$ cat config.mk
export PLATFORM = ihp-sg13g2
export DESIGN_NAME = sqrt_seq
export DESIGN_NICKNAME = d
export VERILOG_FILES = /design/src/rtl/sqrt_seq.sv
export SDC_FILE = /design/constraint.sdc
export NUM_CORES = 1
export LEC_CHECK = 0
export ABC_AREA = 1
export BUFFER_PORTS_ARGS = -buffer_cell sg13g2_buf_2
export CAP_MARGIN = 20
export CORE_UTILIZATION = 30
export CTS_BUF_LIST = sg13g2_buf_16
export CTS_CLUSTER_SIZE = 4
export DETAILED_ROUTE_END_ITERATION = 8
export PLACE_DENSITY = 0.55
export SLEW_MARGIN = 20
export SYNTH_ARGS = -nofsm -noshare
export SYNTH_HDL_FRONTEND = slang
export SYNTH_SLANG_ARGS = --single-unit
$ cat constraint.sdc
create_clock -name clk -period 1.6 [get_ports clk]
set_input_delay 0.16 -clock clk [delete_from_list [all_inputs] [get_ports clk]]
set_output_delay 0.16 -clock clk [all_outputs]
set_load 0.005 [all_outputs]
$ cat src/rtl/sqrt_seq.sv
// rtl/sqrt_seq.sv - restoring digit-by-digit square root, one root bit per clock
// root = floor(sqrt(n * 2^(2F))) in UQ(W/2).F, rem = n * 2^(2F) - root^2
module sqrt_seq #(
  parameter int W = 8,
  parameter int F = 4
) (
  input  logic             clk,
  input  logic             rst,
  input  logic             start,
  input  logic [W-1:0]     n,
  output logic             busy,
  output logic             done,
  output logic [W/2+F-1:0] root,
  output logic [W/2+F:0]   rem
);
  localparam int R  = W / 2 + F;
  localparam int RW = W + 2 * F;
  localparam int CW = $clog2(R + 1);

  typedef enum logic {IDLE, RUN} state_t;

  state_t        state, state_nx;
  logic [RW-1:0] rad;
  logic [R:0]    pr;
  logic [R-1:0]  pq;
  logic [CW-1:0] cnt;

  logic [R+1:0]  t, trial, diff;
  logic          ge;
  logic [R:0]    pr_nx;
  logic [R:0]    pq_ext;
  logic [R-1:0]  pq_nx;
  logic          last;

  // One restoring step: bring down the next radicand digit pair, try subtracting 4*pq+1.
  always_comb begin
    t      = {pr[R-1:0], rad[RW-1 -: 2]};
    trial  = {pq, 2'b01};
    ge     = (t >= trial);
    diff   = t - trial;
    pr_nx  = ge ? diff[R:0] : t[R:0];
    pq_ext = {pq, ge};
    pq_nx  = pq_ext[R-1:0];
    last   = (cnt == CW'(1));
  end

  always_ff @(posedge clk) begin
    if (rst) begin
      state <= IDLE;
      rad   <= '0;
      pr    <= '0;
      pq    <= '0;
      cnt   <= '0;
      done  <= 1'b0;
      root  <= '0;
      rem   <= '0;
    end else begin
      state <= state_nx;
      done  <= 1'b0;
      case (state)
        IDLE: begin
          if (start) begin
            rad <= RW'(n) << (2 * F);
            pr  <= '0;
            pq  <= '0;
            cnt <= CW'(R);
          end
        end
        RUN: begin
          rad <= rad << 2;
          pr  <= pr_nx;
          pq  <= pq_nx;
          cnt <= cnt - CW'(1);
          // Results only move on completion so they stay stable through the next run.
          if (last) begin
            root <= pq_nx;
            rem  <= pr_nx;
            done <= 1'b1;
          end
        end
        default: ;
      endcase
    end
  end

  always_comb begin
    state_nx = state;
    case (state)
      IDLE:    if (start) state_nx = RUN;
      RUN:     if (last)  state_nx = IDLE;
      default: state_nx = IDLE;
    endcase
  end

  always_comb begin
    busy = (state == RUN);
  end
endmodule

Word level (Yosys, flattened, before mapping):

Index checks and enable logic that the tools add are counted.

* register bits after elaboration: 55
* word-level logic and storage cells: 29

* bitwise gates (word level): 1
* eq/ne operators: 2
* reduce and logical (&&, ||, !) cells: 2
* muxes and demuxes: 13
* $lt $le $gt $ge: 1
* add/sub/neg operators: 2

Operators with widths (count)
* $pmux W16 S2: 1
* $pmux W8 S2: 2
* $mux W16: 1
* $mux W8: 2
* $ge A10 B10 Y1: 1
* $mux W9: 1
* $sub A9 B9 Y9: 1
* $pmux W4 S2: 1
* $eq A4 B1 Y1 const B: 1
* $mux W4: 1
* $sub A4 B1 Y4 const B: 1
* $mux W1: 3
* $ne A2 B2 Y1 const B: 1
* $pmux W1 S2: 1
* $reduce_and A2 Y1: 1
* $reduce_or A2 Y1: 1
* $not A1 Y1: 1

Depth between registers and ports, before layout:

Gate-level depths: netlist of the first run.

* depth in word-level cells: 3
* gate-level depth with buffers: 18

Worst setup path before layout of the first run:

OpenSTA, ideal clock, no wires.

* path kind: register to register
* start point: register pq[0]
* end point: register pr[2]
* arrival time: 1.251 ns
* stages on the path, launching flop included: 18
* path buffers: 0
* slack: 0.223 ns
* period minus slack after synthesis: 1.377 ns
* setup time: 0.126 ns
* data required time: 1.474 ns
* cell sequence: dfrbpq_1 -> inv_4 -> nor2_2 -> o21ai_1 -> nand2_1 -> nand2_2 -> nand2_2 -> nand2_2 -> nand2_2 -> nand2_2 -> nand2_2 -> nand3_1 -> nand3_1 -> nand2_2 -> nand2_2 -> nand2b_1 -> nand3_1 -> a21oi_1

* longest elaborated chain between the ends: 3
* elaborated cells on any way between the ends: 4
* those cells by class: add/sub: 1; order compare: 1; mux: 2

Ends and longest elaborated chain
* start, declared: line 25 `logic [R-1:0] pq;`
* start signal, assigned: line 72 `pq <= pq_nx;`
* $sub A9 B9 Y9 or $ge A10 B10 Y1 (tied branches): line 40, 39
* $mux W9 *: line 41 `pr_nx = ge ? diff[R:0] : t[R:0];`
* $pmux W8 S2 *: line 60 `case (state)`
* end signal, assigned: line 71 `pr <= pr_nx;`
* end, declared: line 24 `logic [R:0] pr;`

Mark *: on every way between the ends. The rest lies on a longest branch, timed or not.
A chain may end at the register's enable or synchronous reset.

Final worst setup path of the first run:

* start point: register pq[0]
* end point: register rem[3]

* longest elaborated chain between the ends: 2
* elaborated cells on any way between the ends: 3
* those cells by class: add/sub: 1; order compare: 1; mux: 1

Ends and longest elaborated chain
* $sub A9 B9 Y9 or $ge A10 B10 Y1 (tied branches): line 40, 39
* $mux W9 *: line 41
* end signal, assigned: line 77 `rem <= pr_nx;`
* end, declared: line 14 `output logic [W/2+F:0] rem`

Marks and branches as above.

==> results of run 1 <==
logic make-up (layout without fill, tap and decap cells):
logic type / Yosys count / in the layout / synth area share (%)
flip-flops: 47 / 47 / 55.7
AO/OA/AOI/OAI: 53 / 53 / 12.7
other: 1 / 47 / 0.176
AND/OR/NAND/NOR: 109 / 109 / 21.5
buffers and inverters: 38 / 95 / 5.67
XOR/XNOR: 12 / 12 / 4.22
final cells by class:
type	count	share of cell area (%)
inverters	30	3.42
clock inverters	1	0.103
multi-input cells	174	29.9
repair buffers	55	8.93
clock buffers	9	7.70
tie cells	47	6.43
flip-flops and latches	47	43.5
cell usage in the layout, fill, tap and decap left out, drive strengths merged:
cell type	n
nand4	1
nor2b	4
xor2	2
nand3	17
a21oi	17
nor4	1
dfrbpq	47
a22oi	14
nor3	2
buf	64
a21o	1
tiehi	47
a221oi	3
nor2	25
nand2	53
inv	31
xnor2	10
nand2b	6
o21ai	18
synth_stat cells, types with 6 or more instances:
| master | number |
|---|---|
| xnor2_1 | 10 |
| nand2b_1 | 6 |
| nand2_2 | 8 |
| inv_1 | 28 |
| a21oi_1 | 17 |
| nand2_1 | 45 |
| nor2_1 | 23 |
| a22oi_1 | 14 |
| dfrbpq_1 | 47 |
| nand3_1 | 17 |
| o21ai_1 | 18 |
| buf_1 | 7 |
layer usage:
layer | global-route usage [%] | part of all wire (%) | vias to the layer above
Metal4 | 0 | 1.5 | 0
Metal3 | 7.39 | 46 | 26
Metal1 | - | - | 1058
Metal2 | 11.7 | 53 | 826
Metal5 | 0 | 0 | -
through the flow:
| step | hold slack, ps | cells | TNS, ps | total power [mW] | util (%) |
|---|---|---|---|---|---|
| after floorplan | 272 | 306 | 0 | 2.76 | - |
| after global placement | 279 | 347 | 0 | 3.07 | 36.5 |
| after detailed placement | 283 | 347 | -2.83 | 3.09 | 36.5 |
| after CTS | 170 | 357 | 0 | 4.28 | 39.6 |
| after global routing | 175 | 363 | -3.90 | 4.65 | 40.1 |
| final | 184 | 363 | 0 | 4.42 | 40.1 |
critical path, stage by stage, from the launching register on:
cell,delay [ps]
dfrbpq_2,190
inv_4,30
nor2_2,30
o21ai_1,110
nand2_1,80
nand2_2,50
nand2_2,50
nand2_2,50
nand2_2,50
nand2_2,40
nand2_2,50
nand3_1,60
nand3_1,110
nand2_2,70
nand2_2,70
buf_8,100
nand2b_1,50
nand3_1,110
o21ai_1,60
power groups by stage:
stage               registers (mW)  clock network [mW]  logic [mW]
floorplan                     1.86                   0       0.908
global placement              1.88                   0        1.19
detailed placement            1.88                   0        1.21
CTS                           1.87                1.20        1.22
global route                  1.88                1.25        1.52
finish                        1.87                1.18        1.37
final timing paths:
path | cells after the start | slack, ps | startpoint | to
min | 3 | 180 | n[6] | rad[14]
min reg2reg | 2 | 290 | root[4] | root[4]
max reg2reg | 18 | 120 | pq[0] | rem[3]
max | 18 | 120 | pq[0] | rem[3]
sequential cells by signal, indices dropped and copies added, names as in the netlist:
signal and count:
rem 9, pq 8, pr 8, rad 8, root 8, cnt 4, busy 1, done 1
repair_timing:
item / 4_1_cts / 5_1_grt
pin swaps: 0 / 4
endpoints found under the hold margin: 0 / 0
setup buffers: 0 / 6
resized for setup: 1 / 3
endpoints found under the setup margin: 1 / 16
==> flow_summary.ini, run 1 <==
[run_status]
run_status = finished, final reports clean

[power_and_ir_drop]
seq_power_share_pct = 42.3
ir_drop_mv = 26.9
p_int_mw = 3.17
powerDensity_mw_per_mm2 = 833
cellLeakagePower_nw = 517
switching_share_pct = 28.2
power.net_switching_mw = 1.24
clkPwrFrac_pct = 26.7
combPwrFrac_pct = 31.0

[timing]
drv_fanout = 0
finalSetupViolCount = 0
skew_ps = 3.67
setup_slack_ps = 119
finalMaxSlewViolations = 0
max_freq_mhz = 675
hold_viol = 0
min_period_over_period_pct = 92.5
tightest_slew_ps = 307
slew-limit-headroom_pct = 87.8
period_needed_ps = 1480

[floorplanning]
core_area_sq_mm = 0.0132
fp.dieW_microns = 152
ios = 30
start_util_pct = 31.2
die-area_sq_mm = 0.0232
fp.dieH_microns = 152
rows = 30
taps = 0

[clock_tree]
cts_sinks = 47
cts_root_buffer = buf_16
cts_tree = done
clock_latency_ps = 160
clk_path_buf_depth = 2
hold_buffers = 0
cts.clk_slew.worst_paths_ps = 20
cts_inserted_buffers = 9
h-tree-depth = 3

[layout]
regArea_sq_mm = 0.00231
area_delta_synth_final_pct = 28.4
diodes = 0
final_cell_area_sq_mm = 0.00530
nets = 375
drive_gt1_share_pct = 15.4
fill_cells = 854
multiInputGateArea_sq_mm = 0.00159

[worst_setup_path]
arrival_ps = 1520
critPathMaxFanout = 8
required_ps = 1630
crit_type = reg2reg
crit_path_end_kind = flop
crit_path_start_kind = flop

[synthesis]
yosysUniqueCellTypes = 23
yosys_warnings = 1
yosys-top-cells-area = dfrbpq_1, nand2_1, nor2_1
synth_top_area_share_pct = 55.7
synth_top_area_cell = dfrbpq_1
ys.flop_type = dfrbpq_1
netlist_instances = 260
syn_area_per_cell_sq_um = 15.9
ys_ff_latch = 47
syn-cell-area_sq_mm = 0.00413
synth-seq-area-share_pct = 55.7

[placement]
gp_congestion = 0.477
portBuffers = 29
hpwl_mm = 5.77
placed_area_sq_mm = 0.00483
pre_cts_slack_ps = -2.83

[global_route]
grt_pass1_wl_mm = 11.9
grt_start_max_net_pins = 9
overflow = 0
grt_usage_pct = 4.65
grt_pass1_vias = 1874
antenna_found_initial = 0

[detailed_routing]
routed_wl_mm = 7.57
wl_metal2_mm = 4.00
vias = 1910
vias_per_cell = 5.26
initialDrtViolationCount = 99
metal3_length_mm = 3.45
drt-pass1-iter-count = 4
dr_wl_metal4_microns = 115
wl_per_cell_microns = 20.8
drc = 0
ant_nets = 0

[flow_run]
cap_viol_max_count = 0

[hold_path]
hold_class = in2reg
(Power assumes the default switching activity.)
==> run 2: changes to the inputs <==
--- a/config.mk
+++ b/config.mk
@@ -7,12 +7,13 @@
 export LEC_CHECK = 0
 export ABC_AREA = 1
 export BUFFER_PORTS_ARGS = -buffer_cell sg13g2_buf_2
-export CAP_MARGIN = 20
-export CORE_UTILIZATION = 30
+export CAP_MARGIN = 40
+export CORE_ASPECT_RATIO = 1.2
+export CORE_UTILIZATION = 57
 export CTS_BUF_LIST = sg13g2_buf_16
 export CTS_CLUSTER_SIZE = 4
 export DETAILED_ROUTE_END_ITERATION = 8
-export PLACE_DENSITY = 0.55
+export PLACE_DENSITY = 0.89
 export SLEW_MARGIN = 20
 export SYNTH_ARGS = -nofsm -noshare
 export SYNTH_HDL_FRONTEND = slang
==> flow_summary.ini, run 2 (synthesis gave the netlist of run 1 again) <==
[worst_setup_path]
crit_path_end_kind = flop
critPathSlowestCell = dfrbpq_2
path_common_cell = nand2_2
cpPeakStageDelay_ps = 200
crit_type = reg2reg
required_ps = 1630
arrival_ps = 1620
crit_path_start_kind = flop
critical_path.cell_chain = inv_4 > nor2_2 > o21ai_1 > nand2_1 > nand2_2 > nand2_2 > nand2_2 > nand2_2 > nand2_2 > nand2_2 > nand3_1 > nand3_1 > nand2_2 > nand2_2 > buf_8 > inv_8 > nand3_1 > a21oi_1
crit_family = simple AND/OR/NAND/NOR gates
critPathMaxFanout = 8
cp_num_buf_inv = 3

[timing]
slew-limit-headroom_pct = 89.6
skew_ps = 3.24
tightest_slew_ps = 260
rsz0062_at_grt = yes
finalMaxSlewViolations = 0
min_period_over_period_pct = 99.0
hold_viol = 0
finalSetupViolCount = 0
drv_fanout = 0
max_freq_mhz = 631
period_needed_ps = 1580
whs_ps = 188

[placement]
gp_congestion = 0.495
dpl.cell_count = 343
hpwl_mm = 5.48
portBuffers = 29

[flow_run]
cap_viol_max_count = 0

[layout]
final_cells = 361
fill_cells = 300
drive_gt1_share_pct = 16.3
regArea_sq_mm = 0.00231
final_common_cell = tiehi
nets = 373
layout_common_cells = tiehi, dfrbpq_1, nand2_1, inv_1, buf_2
largest_reg_flops = 9
top_register = rem
diodes = 0
area_delta_synth_final_pct = 28.6
multiInputGateArea_sq_mm = 0.00160

[power_and_ir_drop]
p_int_mw = 3.28
ir_drop_mv = 13.0
combPwrFrac_pct = 34.4
powerDensity_mw_per_mm2 = 868
switching_share_pct = 29.0
clkPwrFrac_pct = 24.8
power.net_switching_mw = 1.34
cellLeakagePower_nw = 140
seq_power_share_pct = 40.8

[detailed_routing]
drc = 0
ant_nets = 0
wl_per_cell_microns = 20.8
routed_wl_mm = 7.51
initialDrtViolationCount = 90
vias_per_cell = 5.63
vias = 2031
drt-pass1-iter-count = 4

[floorplanning]
rows = 24
die-area_sq_mm = 0.0145
fp.dieH_microns = 128
ios = 30
taps = 0
start_util_pct = 58.9
fp.dieW_microns = 113
core_area_sq_mm = 0.00701

[clock_tree]
clock_latency_ps = 160
cts.clk_slew.worst_paths_ps = 20
clk_path_buf_depth = 2
cts_inserted_buffers = 9
cts_tree = done
cts_root_buffer = buf_16
h-tree-depth = 3
cts_sinks = 47

[global_route]
grt_pass1_vias = 1978
antenna_found_initial = 0
grt_usage_pct = 7.49
grt_start_max_net_pins = 9
grt_pass1_wl_mm = 11.7
overflow = 0

[hold_path]
hold_class = in2reg

[run_status]
run_status = finished, final reports clean
-- run 2: cell count changes in the layout (fill, tap and decap cells not counted) --
cell      previous run  this run
buf_8                1         2
nand2_2              8        11
nand2_1             45        42
buf_2               32        29
dfrbpq_1            45        43
dfrbpq_2             2         4
-- run 2: repair_timing --
action	in CTS	in global routing
hold buffers	0	0
setup buffers	0	8
resized for setup	1	11
setup endpoints to repair	1	18
cloned	0	0
pin swaps	0	10
-- run 2: stage by stage --
step	power [mW]	setup WS [ps]	setup TNS [ps]	util [%]	cell area, sq um
6_report	4.61	15.6	0	75.8	5310
5_1_grt	4.82	-93.4	-1190	75.8	5310
4_1_cts	4.24	12.6	0	74.2	5200
3_5_place_dp	3.07	15.3	0	68.2	4780
3_3_place_gp	3.01	98.7	0	68.2	4780
2_1_floorplan	2.76	223	0	-	4470
-- run 2: path summary, 6_finish.rpt --
| path | from | end | slack, ps | cells past startpoint |
|---|---|---|---|---|
| max | pq[0] | rem[8] | 20 | 18 |
| min | n[6] | rad[14] | 190 | 3 |
| max reg2reg | pq[0] | rem[8] | 20 | 18 |
| min reg2reg | root[4] | root[4] | 290 | 2 |
-- run 2: worst reg2reg max path: cells and delay by family, from the launching register on --
family	cells	stage delay, ps
simple gates	13	870
compound gates	2	220
flops	1	200
buf+inv	3	170
-- run 2: cell type report --
type / instances / area share, %
Clock inverter: 1 / 0.102
Clock buffer: 9 / 7.68
Tie cell: 47 / 6.42
Inverter: 30 / 3.41
Sequential cell: 47 / 43.5
Multi-Input combinational cell: 174 / 30.1
Timing Repair Buffer: 53 / 8.84
-- run 2: layer usage --
metal,track usage (%),routed length [microns],up-vias
Metal1,-,-,1048
Metal2,21.1,4160,897
Metal3,9.81,2790,86
Metal4,0.639,559,0
Metal5,0,0,-
-- run 2: power groups by stage --
stage / Combinational [mW] / Sequential [mW] / Clock, mW
after floorplan: 0.908 / 1.86 / 0
final: 1.59 / 1.88 / 1.14
after detailed placement: 1.19 / 1.88 / 0
after CTS: 1.21 / 1.88 / 1.16
after global routing: 1.72 / 1.90 / 1.21
after global placement: 1.13 / 1.88 / 0
==> run 3: changes to the inputs <==
--- a/config.mk
+++ b/config.mk
@@ -6,7 +6,7 @@
 export NUM_CORES = 1
 export LEC_CHECK = 0
 export ABC_AREA = 1
-export BUFFER_PORTS_ARGS = -buffer_cell sg13g2_buf_2
+export BUFFER_PORTS_ARGS = -buffer_cell sg13g2_buf_1
 export CAP_MARGIN = 40
 export CORE_ASPECT_RATIO = 1.2
 export CORE_UTILIZATION = 57
==> constraint.sdc (replaced) <==
create_clock -name clk -period 1.6 [get_ports clk]
set_input_delay 0.08 -clock clk [delete_from_list [all_inputs] [get_ports clk]]
set_output_delay 0.08 -clock clk [all_outputs]
set_load 0.005 [all_outputs]
==> flow_summary.ini, run 3 (synthesis gave the netlist of run 1 again) <==
[run_status]
run_status = finished, violations left
violations = setup timing

[timing]
hold_viol = 0
slew-limit-headroom_pct = 87.2
finalSetupViolCount = 7
max_freq_mhz = 617
finalMaxSlewViolations = 0
min_period_over_period_pct = 101
setup_slack_ps = -21.8
skew_ps = 1.95
period_needed_ps = 1620
drv_fanout = 0
rsz0062_at_grt = yes
finalSetupTns_ps = -100
tightest_slew_ps = 320

[global_route]
grtUsagemetal2_pct = 20.4
grt_pass1_vias = 2020
grt_util_metal4_pct = 0.505
grt_util_metal3_pct = 9.96
grt_pass1_wl_mm = 11.9
overflow = 0
antenna_found_initial = 0
grt.busiest_layer = Metal2
grt_start_max_net_pins = 9
grt_usage_pct = 7.36

[clock_tree]
hold_buffers = 0
cts_root_buffer = buf_16
clk_path_buf_depth = 2
clock_latency_ps = 160
h-tree-depth = 3
cts.clk_slew.worst_paths_ps = 20
cts_sinks = 47
cts_inserted_buffers = 9
cts_tree = done

[floorplanning]
fp.dieW_microns = 113
rows = 24
start_util_pct = 58.9
die-area_sq_mm = 0.0145
fp.dieH_microns = 128
core_area_sq_mm = 0.00701
ios = 30
taps = 0

[worst_setup_path]
cp_num_buf_inv = 2
path_common_cell = nand2_2
crit_family = simple AND/OR/NAND/NOR gates
critPathSlowestCell = dfrbpq_2
critical_path.cell_chain = inv_4 > nor2_2 > o21ai_1 > nand2_1 > nand2_2 > nand2_2 > nand2_2 > nand2_2 > nand2_2 > nand2_2 > nand3_1 > nand3_1 > nand2_2 > nand2_2 > buf_8 > nand2b_1 > nand3_1 > a21oi_1
cpPeakStageDelay_ps = 190
crit_path_end_kind = flop
crit_path_start_kind = flop
crit_type = reg2reg
required_ps = 1630
critPathMaxFanout = 8
arrival_ps = 1650

[layout]
final_common_cell = buf_1
fill_cells = 290
drive_gt1_share_pct = 8.54
layout_common_cells = buf_1, tiehi, dfrbpq_1, nand2_1, inv_1
area_delta_synth_final_pct = 27.5
diodes = 0
nets = 375
top_register = rem
final_cell_area_sq_mm = 0.00527
largest_reg_flops = 9

[detailed_routing]
ant_nets = 0
routed_wl_mm = 7.37
vias_per_cell = 5.45
initialDrtViolationCount = 159
drt-pass1-iter-count = 4
wl_metal2_mm = 4.13
vias = 1979
wl_per_cell_microns = 20.3
dr_wl_metal4_microns = 462
metal3_length_mm = 2.76
drc = 0

[flow_run]
cap_viol_max_count = 0

[hold_path]
hold_class = in2reg

[power_and_ir_drop]
cellLeakagePower_nw = 145
ir_drop_mv = 4.50
powerDensity_mw_per_mm2 = 866

[placement]
gp_congestion = 0.492
placed_area_sq_mm = 0.00474
hpwl_mm = 5.54
portBuffers = 29
[run 3: changes by cell type in the layout (fill, tap and decap cells not counted)]
cell and delta:
buf_1 +32, buf_2 -29, nand2_1 -3, nand2_2 +3, buf_8 -1, dfrbpq_1 +1, dfrbpq_2 -1
[run 3: area by class of cell]
type / instances / area, sq um / area share, %
clock buffers: 9 / 408 / 7.75
clock inverters: 1 / 5.44 / 0.103
inverters: 30 / 181 / 3.44
multi-input cells: 174 / 1610 / 30.5
flip-flops and latches: 47 / 2310 / 43.8
tie cells: 47 / 341 / 6.47
repair buffers: 55 / 415 / 7.89
[run 3: power breakdown]
part           internal [mW]  switching (mW)  total (mW)
clock network          0.818           0.329        1.15
registers               1.79          0.0807        1.87
logic                  0.608           0.939        1.55
total                   3.22            1.35        4.56
[run 3: timing repair]
item | in CTS | in global routing
endpoints found under the setup margin | 5 | 18
pin swaps | 0 | 10
setup buffers | 0 | 10
gates resized for setup | 1 | 10
[run 3: stage by stage]
step	std cells	power, mW	util, %	hold slack [ps]	setup WS, ps
after floorplan	306	2.76	-	192	223
after global placement	343	3.02	67.6	241	111
after global routing	363	4.78	75.2	76.8	-163
final	363	4.56	75.2	80.1	-21.8
after CTS	353	4.24	73.5	67.5	9.65
after detailed placement	343	3.06	67.6	238	26.5
[run 3: worst register-to-register path: cells and delay by family, from the launching register on]
family	cells	stage delay (ps)
AND/OR/NAND/NOR	14	960
AO/OA/AOI/OAI	2	200
flip-flops	1	190
buffers and inverters	2	140
[run 3: worst paths after layout]
check / from / to / slack [ps] / cells after the start
worst min-delay path: rst / pr[5] / 80 / 2
worst max-delay path: pq[0] / pr[2] / -20 / 18
worst max register to register: pq[0] / pr[2] / -20 / 18
worst min register to register: root[4] / root[4] / 280 / 2
[run 3: routing by layer]
metal | vias to the layer above | share of wire (%)
Metal5 | - | 0.27
Metal3 | 77 | 37
Metal1 | 1054 | -
Metal2 | 843 | 56
Metal4 | 5 | 6.3
